<file path="config.mk">
export PLATFORM = asap7
export DESIGN_NAME = fft_ctrl_flat
export DESIGN_NICKNAME = d
export VERILOG_FILES = /design/src/rtl/fft_ctrl_if.sv /design/src/rtl/fft_ctrl.sv /design/src/flat_wrapper.sv
export SDC_FILE = /design/constraint.sdc
export NUM_CORES = 1
export LEC_CHECK = 0
export BUFFER_PORTS_ARGS = -buffer_cell BUFx2_ASAP7_75t_R
export CORE_UTILIZATION = 30
export CORNER = TC
export CTS_CLUSTER_SIZE = 8
export DETAILED_ROUTE_END_ITERATION = 10
export MAX_ROUTING_LAYER = M5
export SETUP_SLACK_MARGIN = 40.0
export SLEW_MARGIN = 20
export SYNTH_ARGS = -nofsm -noshare
export SYNTH_HDL_FRONTEND = slang
export SYNTH_SLANG_ARGS = --single-unit
</file>
<file path="constraint.sdc">
# times in ps, capacitances in fF
create_clock -name sys_clk -period 250 [get_ports sys_clk]
set_input_delay 25 -clock sys_clk [delete_from_list [all_inputs] [get_ports sys_clk]]
set_output_delay 25 -clock sys_clk [all_outputs]
set_load 2 [all_outputs]
</file>
<file path="src/rtl/fft_ctrl_if.sv">
// Host <-> FFT controller bundle: sample load handshake, datapath addressing and unload stream.
interface fft_ctrl_if #(parameter int LOG2N = 4);
   logic             start;
   logic             write;
   logic             ready;
   logic             load_we;
   logic [LOG2N-1:0] load_addr;
   logic             bf_valid;
   logic [LOG2N-1:0] rd_addr_a;
   logic [LOG2N-1:0] rd_addr_b;
   logic [LOG2N-2:0] tw_addr;
   logic             en_a;
   logic             en_b;
   logic [LOG2N-1:0] wb_addr_a;
   logic [LOG2N-1:0] wb_addr_b;
   logic [3:0]       stage;
   logic [LOG2N-1:0] out_addr;
   logic             out_valid;
   logic [LOG2N-1:0] out_idx;
   logic             done;

   modport master (
      output start, write,
      input  ready, load_we, load_addr, bf_valid, rd_addr_a, rd_addr_b, tw_addr,
             en_a, en_b, wb_addr_a, wb_addr_b, stage, out_addr, out_valid, out_idx, done
   );

   modport slave (
      input  start, write,
      output ready, load_we, load_addr, bf_valid, rd_addr_a, rd_addr_b, tw_addr,
             en_a, en_b, wb_addr_a, wb_addr_b, stage, out_addr, out_valid, out_idx, done
   );
endinterface

</file>
<file path="src/rtl/fft_ctrl.sv">
// In-place radix-2 DIT FFT sequencer: bit-reversed load, per-stage butterfly
// addressing with a BF_LAT write-back delay line, and natural-order unload.
module fft_ctrl #(
   parameter int LOG2N  = 4,
   parameter int BF_LAT = 2
) (
   input  logic       sys_clk,
   input  logic       sys_rst,
   fft_ctrl_if.slave  bus
);
   localparam int         N    = 1 << LOG2N;
   localparam int         CW   = LOG2N + 1;
   localparam int         SW   = $clog2(BF_LAT + 1);
   localparam logic [3:0] LAST = 4'(LOG2N - 1);

   typedef enum logic [2:0] {IDLE, LOAD, COMPUTE, STALL, UNLOAD} state_t;

   state_t           state_q;
   logic [CW-1:0]    cnt_q;
   logic [LOG2N-2:0] j_q;
   logic [3:0]       stage_q;
   logic [SW-1:0]    scnt_q;
   logic             out_valid_q, done_q;
   logic [LOG2N-1:0] out_idx_q;

   logic [BF_LAT-1:0]                 en_q;
   logic [BF_LAT-1:0][LOG2N-1:0]      wa_q, wb_q;

   logic             bf_valid, issue;
   logic [LOG2N-1:0] half, pos, addr_a, addr_b, lrev, out_addr;
   logic [LOG2N-2:0] tw;

   always_comb begin
      half   = LOG2N'(1) << stage_q;
      pos    = LOG2N'(j_q) & (half - LOG2N'(1));
      addr_a = ((LOG2N'(j_q) >> stage_q) << (stage_q + 4'd1)) | pos;
      addr_b = addr_a | half;
      tw     = (LOG2N-1)'(pos << (LAST - stage_q));
      for (int k = 0; k < LOG2N; k++) lrev[k] = cnt_q[LOG2N-1-k];
   end

   assign bf_valid = (state_q == COMPUTE);
   // cnt_q == N marks the drain cycle that lets the last read return before IDLE
   assign issue    = (state_q == UNLOAD) && !cnt_q[LOG2N];
   assign out_addr = issue ? cnt_q[LOG2N-1:0] : '0;

   assign bus.ready     = (state_q == IDLE);
   assign bus.load_we   = bus.write && (state_q == LOAD);
   assign bus.load_addr = lrev;
   assign bus.bf_valid  = bf_valid;
   assign bus.rd_addr_a = bf_valid ? addr_a : '0;
   assign bus.rd_addr_b = bf_valid ? addr_b : '0;
   assign bus.tw_addr   = bf_valid ? tw : '0;
   assign bus.stage     = bf_valid ? stage_q : '0;
   assign bus.en_a      = en_q[BF_LAT-1];
   assign bus.en_b      = en_q[BF_LAT-1];
   assign bus.wb_addr_a = wa_q[BF_LAT-1];
   assign bus.wb_addr_b = wb_q[BF_LAT-1];
   assign bus.out_addr  = out_addr;
   assign bus.out_valid = out_valid_q;
   assign bus.out_idx   = out_idx_q;
   assign bus.done      = done_q;

   always_ff @(posedge sys_clk or posedge sys_rst) begin
      if (sys_rst) begin
         en_q <= '0;
         wa_q <= '0;
         wb_q <= '0;
      end else begin
         en_q[0] <= bf_valid;
         wa_q[0] <= bus.rd_addr_a;
         wb_q[0] <= bus.rd_addr_b;
         for (int k = 1; k < BF_LAT; k++) begin
            en_q[k] <= en_q[k-1];
            wa_q[k] <= wa_q[k-1];
            wb_q[k] <= wb_q[k-1];
         end
      end
   end

   always_ff @(posedge sys_clk or posedge sys_rst) begin
      if (sys_rst) begin
         state_q     <= IDLE;
         cnt_q       <= '0;
         j_q         <= '0;
         stage_q     <= '0;
         scnt_q      <= '0;
         out_valid_q <= 1'b0;
         out_idx_q   <= '0;
         done_q      <= 1'b0;
      end else begin
         out_valid_q <= issue;
         out_idx_q   <= out_addr;
         done_q      <= issue && (cnt_q == CW'(N - 1));
         case (state_q)
            IDLE: if (bus.start) begin
               state_q <= LOAD;
               cnt_q   <= '0;
            end
            LOAD: if (bus.write) begin
               cnt_q <= cnt_q + CW'(1);
               if (cnt_q == CW'(N - 1)) begin
                  state_q <= COMPUTE;
                  j_q     <= '0;
                  stage_q <= '0;
               end
            end
            COMPUTE: begin
               j_q <= j_q + 1'b1;
               if (&j_q) begin
                  state_q <= STALL;
                  scnt_q  <= '0;
               end
            end
            STALL: begin
               scnt_q <= scnt_q + SW'(1);
               if (scnt_q == SW'(BF_LAT - 1)) begin
                  scnt_q <= '0;
                  j_q    <= '0;
                  if (stage_q == LAST) begin
                     state_q <= UNLOAD;
                     cnt_q   <= '0;
                  end else begin
                     state_q <= COMPUTE;
                     stage_q <= stage_q + 4'd1;
                  end
               end
            end
            UNLOAD: begin
               if (cnt_q[LOG2N]) state_q <= IDLE;
               else              cnt_q   <= cnt_q + CW'(1);
            end
            default: state_q <= IDLE;
         endcase
      end
   end
endmodule
</file>
<file path="src/flat_wrapper.sv">
// flat-port wrapper written by rule: the top's interface ports become plain ports
module fft_ctrl_flat 
#(
   parameter int LOG2N  = 4,
   parameter int BF_LAT = 2
)
  (sys_clk, sys_rst, bus_start, bus_write, bus_ready, bus_load_we, bus_load_addr, bus_bf_valid, bus_rd_addr_a, bus_rd_addr_b, bus_tw_addr, bus_en_a, bus_en_b, bus_wb_addr_a, bus_wb_addr_b, bus_stage, bus_out_addr, bus_out_valid, bus_out_idx, bus_done);
  fft_ctrl_if #(.LOG2N(LOG2N)) bus_i ();
  input  logic sys_clk;
  input  logic sys_rst;
  input wire logic [$bits(bus_i.start)-1:0] bus_start;
  input wire logic [$bits(bus_i.write)-1:0] bus_write;
  output wire logic [$bits(bus_i.ready)-1:0] bus_ready;
  output wire logic [$bits(bus_i.load_we)-1:0] bus_load_we;
  output wire logic [$bits(bus_i.load_addr)-1:0] bus_load_addr;
  output wire logic [$bits(bus_i.bf_valid)-1:0] bus_bf_valid;
  output wire logic [$bits(bus_i.rd_addr_a)-1:0] bus_rd_addr_a;
  output wire logic [$bits(bus_i.rd_addr_b)-1:0] bus_rd_addr_b;
  output wire logic [$bits(bus_i.tw_addr)-1:0] bus_tw_addr;
  output wire logic [$bits(bus_i.en_a)-1:0] bus_en_a;
  output wire logic [$bits(bus_i.en_b)-1:0] bus_en_b;
  output wire logic [$bits(bus_i.wb_addr_a)-1:0] bus_wb_addr_a;
  output wire logic [$bits(bus_i.wb_addr_b)-1:0] bus_wb_addr_b;
  output wire logic [$bits(bus_i.stage)-1:0] bus_stage;
  output wire logic [$bits(bus_i.out_addr)-1:0] bus_out_addr;
  output wire logic [$bits(bus_i.out_valid)-1:0] bus_out_valid;
  output wire logic [$bits(bus_i.out_idx)-1:0] bus_out_idx;
  output wire logic [$bits(bus_i.done)-1:0] bus_done;
  assign bus_i.start = bus_start;
  assign bus_i.write = bus_write;
  assign bus_ready = bus_i.ready;
  assign bus_load_we = bus_i.load_we;
  assign bus_load_addr = bus_i.load_addr;
  assign bus_bf_valid = bus_i.bf_valid;
  assign bus_rd_addr_a = bus_i.rd_addr_a;
  assign bus_rd_addr_b = bus_i.rd_addr_b;
  assign bus_tw_addr = bus_i.tw_addr;
  assign bus_en_a = bus_i.en_a;
  assign bus_en_b = bus_i.en_b;
  assign bus_wb_addr_a = bus_i.wb_addr_a;
  assign bus_wb_addr_b = bus_i.wb_addr_b;
  assign bus_stage = bus_i.stage;
  assign bus_out_addr = bus_i.out_addr;
  assign bus_out_valid = bus_i.out_valid;
  assign bus_out_idx = bus_i.out_idx;
  assign bus_done = bus_i.done;
  fft_ctrl #(.LOG2N(LOG2N), .BF_LAT(BF_LAT)) u_core (.sys_clk(sys_clk), .sys_rst(sys_rst), .bus(bus_i));
endmodule
</file>
==> results by group, run 1 <==
Run
  – Max_cap viols: 0

GRT
  – First-pass GRT wire length: 1140 µm
  – Vias in the first global route: 2,508
  – Largest net degree at the start of global routing: 29
  – Grt total ovfl: 0
  – GRT Resource Usage Total: 7.42%

Yosys
  – Adder-cell share of the synthesized area: 0%
  – Synth top area cells: DFFASRHQNx1 (47%), INVx1 (5.0%), AND2x2 (3.9%), OA21x2 (3.7%), BUFx2 (3.5%)
  – Mean Syn Cell Area: 0.142 µm²
  – XOR/XNOR share of the synthesized area: 0%
  – Area of the mapped netlist: 33.3 µm²
  – Compound-Gate Fraction of Synth Area: 16.0%
  – Sequential area share after synthesis: 46.7%
  – Post-synthesis simple-gate area fraction: 23.9%
  – Main combinational cell family by area after synthesis: simple AND/OR/NAND/NOR gates
  – Post-synthesis async set-or-reset flop share: 100%
  – Synth unique cells: 41
  – Largest area contributor in the netlist: DFFASRHQNx1
  – Ys flop type: DFFASRHQNx1
  – Yosys warning total: 1
  – Mapped Cells: between 200 and 250
  – Synth top area share: 46.7%
  – Register bit total from synthesis: 41

STA
  – Final slew viol count: 0
  – Fmax achieved: 3.30 GHz
  – Final worst setup slack: -52.9 ps
  – Setup Viol. Count Final: 38
  – Period utilization: 121%
  – Slew @ Worst Pin: 82.9 ps
  – Final min period: roughly 300 ps
  – Slew headroom: 74.1%
  – Post-route setup TNS: -1126 ps
  – RSZ-0062 raised after global routing: true
  – WHS: 4.17 ps
  – Final hold vios: 0
  – Final Skew: 6.48 ps

Detailed routing
  – Total number of vias: approximately 2,500
  – Post-route ant nets: 0
  – M2 wire length: 255 µm
  – First-pass DRT Iterations: 2
  – Iter 0 DRT Violations: 32
  – DRC viols: 0
  – Highest metal used: M5
  – Vias/cell: 5.49
  – Wirelength, routed: just over 700 µm
  – M3 Wirelength: approximately 380 µm
  – Routed WL per cell: 1.54 µm
  – DR WL M4: 48 µm

Min path
  – HP Class: input port to async pin

Placement
  – DPL Wire Length: 520 µm
  – PortBufs: 45
  – Gpl congestion: 0.573

Floorplan
  – Die Area: 157 µm²
  – Core region area: 107 µm²
  – Initial Utilization: between 30% and 40%
  – Die height: approximately 13 µm
  – Top Ports: 46
  – Die Wd: roughly 13 µm
  – Num rows: 38

Pwr
  – PD cells: 4630 mW/mm²
  – Leakage power: 62.3 nW
  – Max VDD drop: 2690 µV
  – Overall power: 0.233 mW

Clock tree
  – Total CTS buffers: 5
  – Clk sinks: 41
  – H-Tree Depth: 2
  – Clk root buf: BUFx2
  – Worst-Skew Late Latency: 57 ps
  – CTS max path bufs: 2
  – TritonCTS clock tree: built
  – CTS clk-pin slew, worst paths: 42 ps

Final layout
  – Ant diodes: 0
  – Layout Utilization: 46.9%
  – Ratio of cells with drive above 1 in the final layout: a little over half
  – Final nets: 390
  – Most frequent cells in the layout: BUFx3 (69), DFFASRHQNx1 (41), TIEHIx1 (41), BUFx6f (36), INVx1 (34)
  – P&R area growth vs syn: 51.3%
  – Most common cell after layout, fill and taps aside: BUFx3

Status
  – Status: complete, but fails checks
  – Failing checks: negative setup slack

Critical path
  – Crit path cell chain: BUFx6f, NAND2x2, OR2x6, NOR2x2, AND2x4, OA211x2, BUFx3
  – Kind of critical path: flop to primary output
  – Worst EP required: 225 ps
  – CP startpoint kind: flop
  – Buf/Inv on CP: 2
  – CP endpoint kind: primary output
  – CP delay by family, top: simple AND/OR/NAND/NOR gates
  – Slowest-stage cell, CP: DFFASRHQNx1
  – R2r setup slk: -28 ps
  – CP Data Arrival Time: 278 ps
  – Worst path max stage delay: 68 ps
  – Max FO, Critical Path: 3
==> cell usage after synthesis, types with 5 or more instances <==
master	count
DFFASRHQNx1	41
INVx1	38
BUFx2	16
AND2x2	15
OA21x2	12
AND3x1	10
OR3x1	10
NAND2x1	9
AO21x1	8
NOR2x1	7
OAI22x1	7
BUFx6f	6
AND4x1	5
AOI21x1	5
==> worst reg2reg max path, stage by stage, from the launching register on <==
cell and delay [ps]:
DFFASRHQNx1 66, BUFx6f 22, BUFx3 18, BUFx6f 17
INVx4 9, OR3x2 43, OAI22x1 35, OA21x2 33
AO221x1 19
==> per-layer routing <==
metal	vias up	track usage, %
M5	0	1.86
M1	1007	-
M3	103	12.5
M7	-	-
M4	30	1.88
M6	0	-
M2	1404	11.4
==> final cells by class <==
class / instances / area, µm²
inverter: 43 / 2.26
multi-input combinational: 125 / 14.7
timing repair buffer: 129 / 13.2
tie: 41 / 1.79
fill: 521 / 57.1
tap: 76 / 2.22
clock buffer: 6 / 0.569
clock inverter: 2 / 0.146
sequential: 41 / 15.5
==> cells by family after synthesis <==
kind of cell / after synthesis
DFF: 41
and+or+nand+nor: 79
buffers and inverters: 67
AOI/OAI and AO/OA: 46
other: 1
==> where the power goes <==
group	internal [mW]	total, mW	switching [mW]
combinational	0.00152	0.0104	0.00888
sequential	0.116	0.116	0
clock	0.0404	0.107	0.0667
==> state kept, by name (all words and copies together), names as in the netlist, 2 cells and up <==
signal                count
u_core.bus.wb_addr_a      4
u_core.wb_q               4
u_core.state_q            3
u_core.bus.out_idx        4
u_core.scnt_q             2
u_core.j_q                3
u_core.cnt_q              5
u_core.bus.wb_addr_b      4
u_core.wa_q               4
u_core.stage_q            4
u_core.en_q               2
==> through the flow <==
step           std cells  setup slack [ps]  area [µm²]
4_1_cts              452             -54.4        48.7
5_1_grt              463             -63.3        50.4
3_5_place_dp         420             -1.89        43.1
3_3_place_gp         420            -0.468        43.1
6_report             463             -52.9        50.4
2_1_floorplan        274             -3.74        35.4
==> path summary, 6_finish.rpt <==
| kind | startpoint | to | depth (start not counted) |
|---|---|---|---|
| max in group asynchronous | sys_rst | u_core.bus.wb_addr_a[2] | 4 |
| min in group sys_clk | bus_write | u_core.stage_q[1] | 5 |
| hold reg to reg | u_core.wa_q[2] | u_core.bus.wb_addr_a[2] | 1 |
| hold / removal | sys_rst | u_core.scnt_q[0] | 4 |
| setup reg to reg | u_core.state_q[2] | u_core.cnt_q[2] | 8 |
| setup / recovery | u_core.state_q[0] | bus_tw_addr[1] | 7 |
==> repair_timing <==
action | 4_1_cts | 5_1_grt
resized for setup | 84 | 14
hold buffers | 1 | 0
endpoints found under the hold margin | 37 | 0
pin swaps | 28 | 15
setup endpoints to repair | 52 | 50
setup buffers | 23 | 11
Note: power is estimated with default switching activity, not from simulation.
==> run 2, diff against run 1 <==
- SKIP_LAST_GASP: default -> 1
==> results by group, run 2 (synthesis results as in run 1) <==
Detailed routing
  – Iter 0 DRT Violations: 20 (was 32)
  – M3 Wirelength: 377 µm (was 383 µm)
  – First-pass DRT Iterations: 2 (unchanged)
  – M2 wire length: 246 µm (was 255 µm)
  – DRC viols: 0 (unchanged)
  – DR WL M4: 54 µm (was 48 µm)
  – Wirelength, routed: 706 µm (was 714 µm)
  – Post-route ant nets: 0 (unchanged)
  – Total number of vias: 2,559 (was 2,544)
  – Routed WL per cell: 1.52 µm (was 1.54 µm)
  – Vias/cell: 5.53 (was 5.49)

Placement
  – PortBufs: 45 (unchanged)
  – Placed instance count: 420 (unchanged)
  – Place WS: -1.89 ps (unchanged)
  – Placed Area: 43.1 µm² (unchanged)
  – Gpl congestion: 0.573 (unchanged)
  – DPL Wire Length: 520 µm (unchanged)

Clock tree
  – H-Tree Depth: 2 (unchanged)
  – CTS clk-pin slew, worst paths: 41 ps (was 42 ps)
  – Clk root buf: BUFx2 (unchanged)
  – Worst-Skew Late Latency: 57 ps (about the same)
  – CTS max path bufs: 2 (unchanged)
  – TritonCTS clock tree: built (unchanged)
  – Clk sinks: 41 (unchanged)
  – Total CTS buffers: 5 (unchanged)

Final layout
  – Final instance area: 50.3 µm² (was 50.4 µm²)
  – Ratio of cells with drive above 1 in the final layout: 53.0% (was 53.2%)
  – Max FFs per register: 5 (unchanged)
  – P&R area growth vs syn: 50.9% (was 51.3%)
  – Final nets: 390 (unchanged)
  – Layout Cells excl Fill: 463 (unchanged)
  – Ant diodes: 0 (unchanged)
  – Register with the most flip-flops: u_core.cnt_q (unchanged)
  – Most frequent cells in the layout: BUFx3 (70), DFFASRHQNx1 (41), TIEHIx1 (41), BUFx6f (35), INVx1 (34) (was BUFx3 (69), DFFASRHQNx1 (41), TIEHIx1 (41), BUFx6f (36), INVx1 (34))
  – Most common cell after layout, fill and taps aside: BUFx3 (unchanged)

GRT
  – Grt total ovfl: 0 (unchanged)
  – Vias in the first global route: 2,508 (unchanged)
  – GRT Resource Usage Total: 7.42% (unchanged)
  – Largest net degree at the start of global routing: 29 (unchanged)
  – First-pass GRT wire length: 1140 µm (unchanged)

Critical path
  – Worst EP required: 225 ps (about the same)
  – CP startpoint kind: flop (unchanged)
  – Critical Path Stages: 7 (unchanged)
  – Buf/Inv on CP: 2 (unchanged)
  – Worst Reg-to-Reg Cells: 8 (unchanged)
  – Slowest-stage cell, CP: DFFASRHQNx1 (unchanged)
  – Worst path max stage delay: 68 ps (about the same)
  – CP delay by family, top: simple AND/OR/NAND/NOR gates (unchanged)
  – Crit path cell chain: BUFx6f, NAND2x2, OR2x6, NOR2x2, AND2x4, OA211x2, BUFx3 (unchanged)
  – Max FO, Critical Path: 3 (unchanged)
  – CP Data Arrival Time: 278 ps (about the same)
  – Kind of critical path: flop to primary output (unchanged)
  – CP endpoint kind: primary output (unchanged)

STA
  – Fmax achieved: 3.30 GHz (about the same)
  – WHS: 4.07 ps (was 4.17 ps)
  – Final hold vios: 0 (unchanged)
  – Final Skew: 6.10 ps (was 6.48 ps)
  – Period utilization: 121% (about the same)
  – Slew headroom: 74.1% (about the same)
  – RSZ-0062 raised after global routing: true (unchanged)
  – Slew @ Worst Pin: 83.0 ps (was 82.9 ps)
  – Final worst setup slack: -53.0 ps (was -52.9 ps)
  – Setup Viol. Count Final: 39 (was 38)
  – Final min period: 303 ps (about the same)
  – Final slew viol count: 0 (unchanged)

Status
  – Failing checks: negative setup slack (unchanged)
  – Status: complete, but fails checks (unchanged)

Pwr
  – PD cells: 4630 mW/mm² (about the same)
  – Max VDD drop: 2690 µV (about the same)
  – Leakage power: 62.0 nW (was 62.3 nW)

Run
  – Max_cap viols: 0 (unchanged)

Floorplan
  – Die height: 12.5 µm (unchanged)
  – Num rows: 38 (unchanged)
  – Initial Utilization: 31.0% (unchanged)
  – Core region area: 107 µm² (unchanged)
  – Die Area: 157 µm² (unchanged)
  – Top Ports: 46 (unchanged)
  – Die Wd: 12.5 µm (unchanged)

Min path
  – HP Class: input port to async pin (unchanged)
[run 2: routing by layer]
metal  vias up  part of all wire (%)  GRT usage [%]
M7           -                     0              -
M6           0                     0              -
M5           0                   3.8           1.86
M4          30                   7.6           1.88
M3         110                    53           12.5
M2        1412                    35           11.4
M1        1007                     -              -
[run 2: final timing paths]
check                                               end  slack [ps]         startpoint
worst max-delay path                     bus_tw_addr[1]         -53  u_core.state_q[0]
worst min-delay path                   u_core.scnt_q[1]           4            sys_rst
worst max register to register          u_core.cnt_q[2]         -28  u_core.state_q[2]
worst min register to register  u_core.bus.wb_addr_a[2]          43     u_core.wa_q[2]
max in group asynchronous       u_core.bus.wb_addr_a[2]         205            sys_rst
min in group sys_clk                  u_core.stage_q[1]          26          bus_write
[run 2: timing repair]
item,in CTS,in global routing
hold endpoints to repair,37,0
hold buffers,1,0
setup endpoints to repair,52,50
resized for setup,84,12
cloned,0,0
pin swaps,27,15
setup buffers,23,11
[run 2: final cells by class]
| class | count | area, µm² |
|---|---|---|
| Timing Repair Buffer | 129 | 13.2 |
| Tap cell | 76 | 2.22 |
| Clock buffer | 6 | 0.569 |
| Clock inverter | 2 | 0.146 |
| Sequential cell | 41 | 15.5 |
| Fill cell | 522 | 57.2 |
| Inverter | 43 | 2.26 |
| Tie cell | 41 | 1.79 |
| Multi-Input combinational cell | 125 | 14.6 |
[run 2: report_power, final]
part / switching [mW] / internal (mW) / total, mW
clock network: 0.0666 / 0.0404 / 0.107
logic: 0.00885 / 0.00152 / 0.0104
registers: 0 / 0.116 / 0.116
[run 2: through the flow]
stage / util (%) / TNS [ps] / power, mW
after floorplan: - / -15.3 / 0.128
after global placement: 40.1 / -1.08 / 0.130
after detailed placement: 40.1 / -5.37 / 0.130
after CTS: 45.3 / -1045 / 0.235
after global routing: 46.8 / -1468 / 0.241
final: 46.8 / -1126 / 0.233
[run 2: worst reg2reg max path: stages, from the launching register on]
cell and delay (ps):
DFFASRHQNx1 66, BUFx6f 22, BUFx3 18, BUFx6f 17, INVx4 9, OR3x2 42, OAI22x1 35, OA21x2 33
AO221x1 19
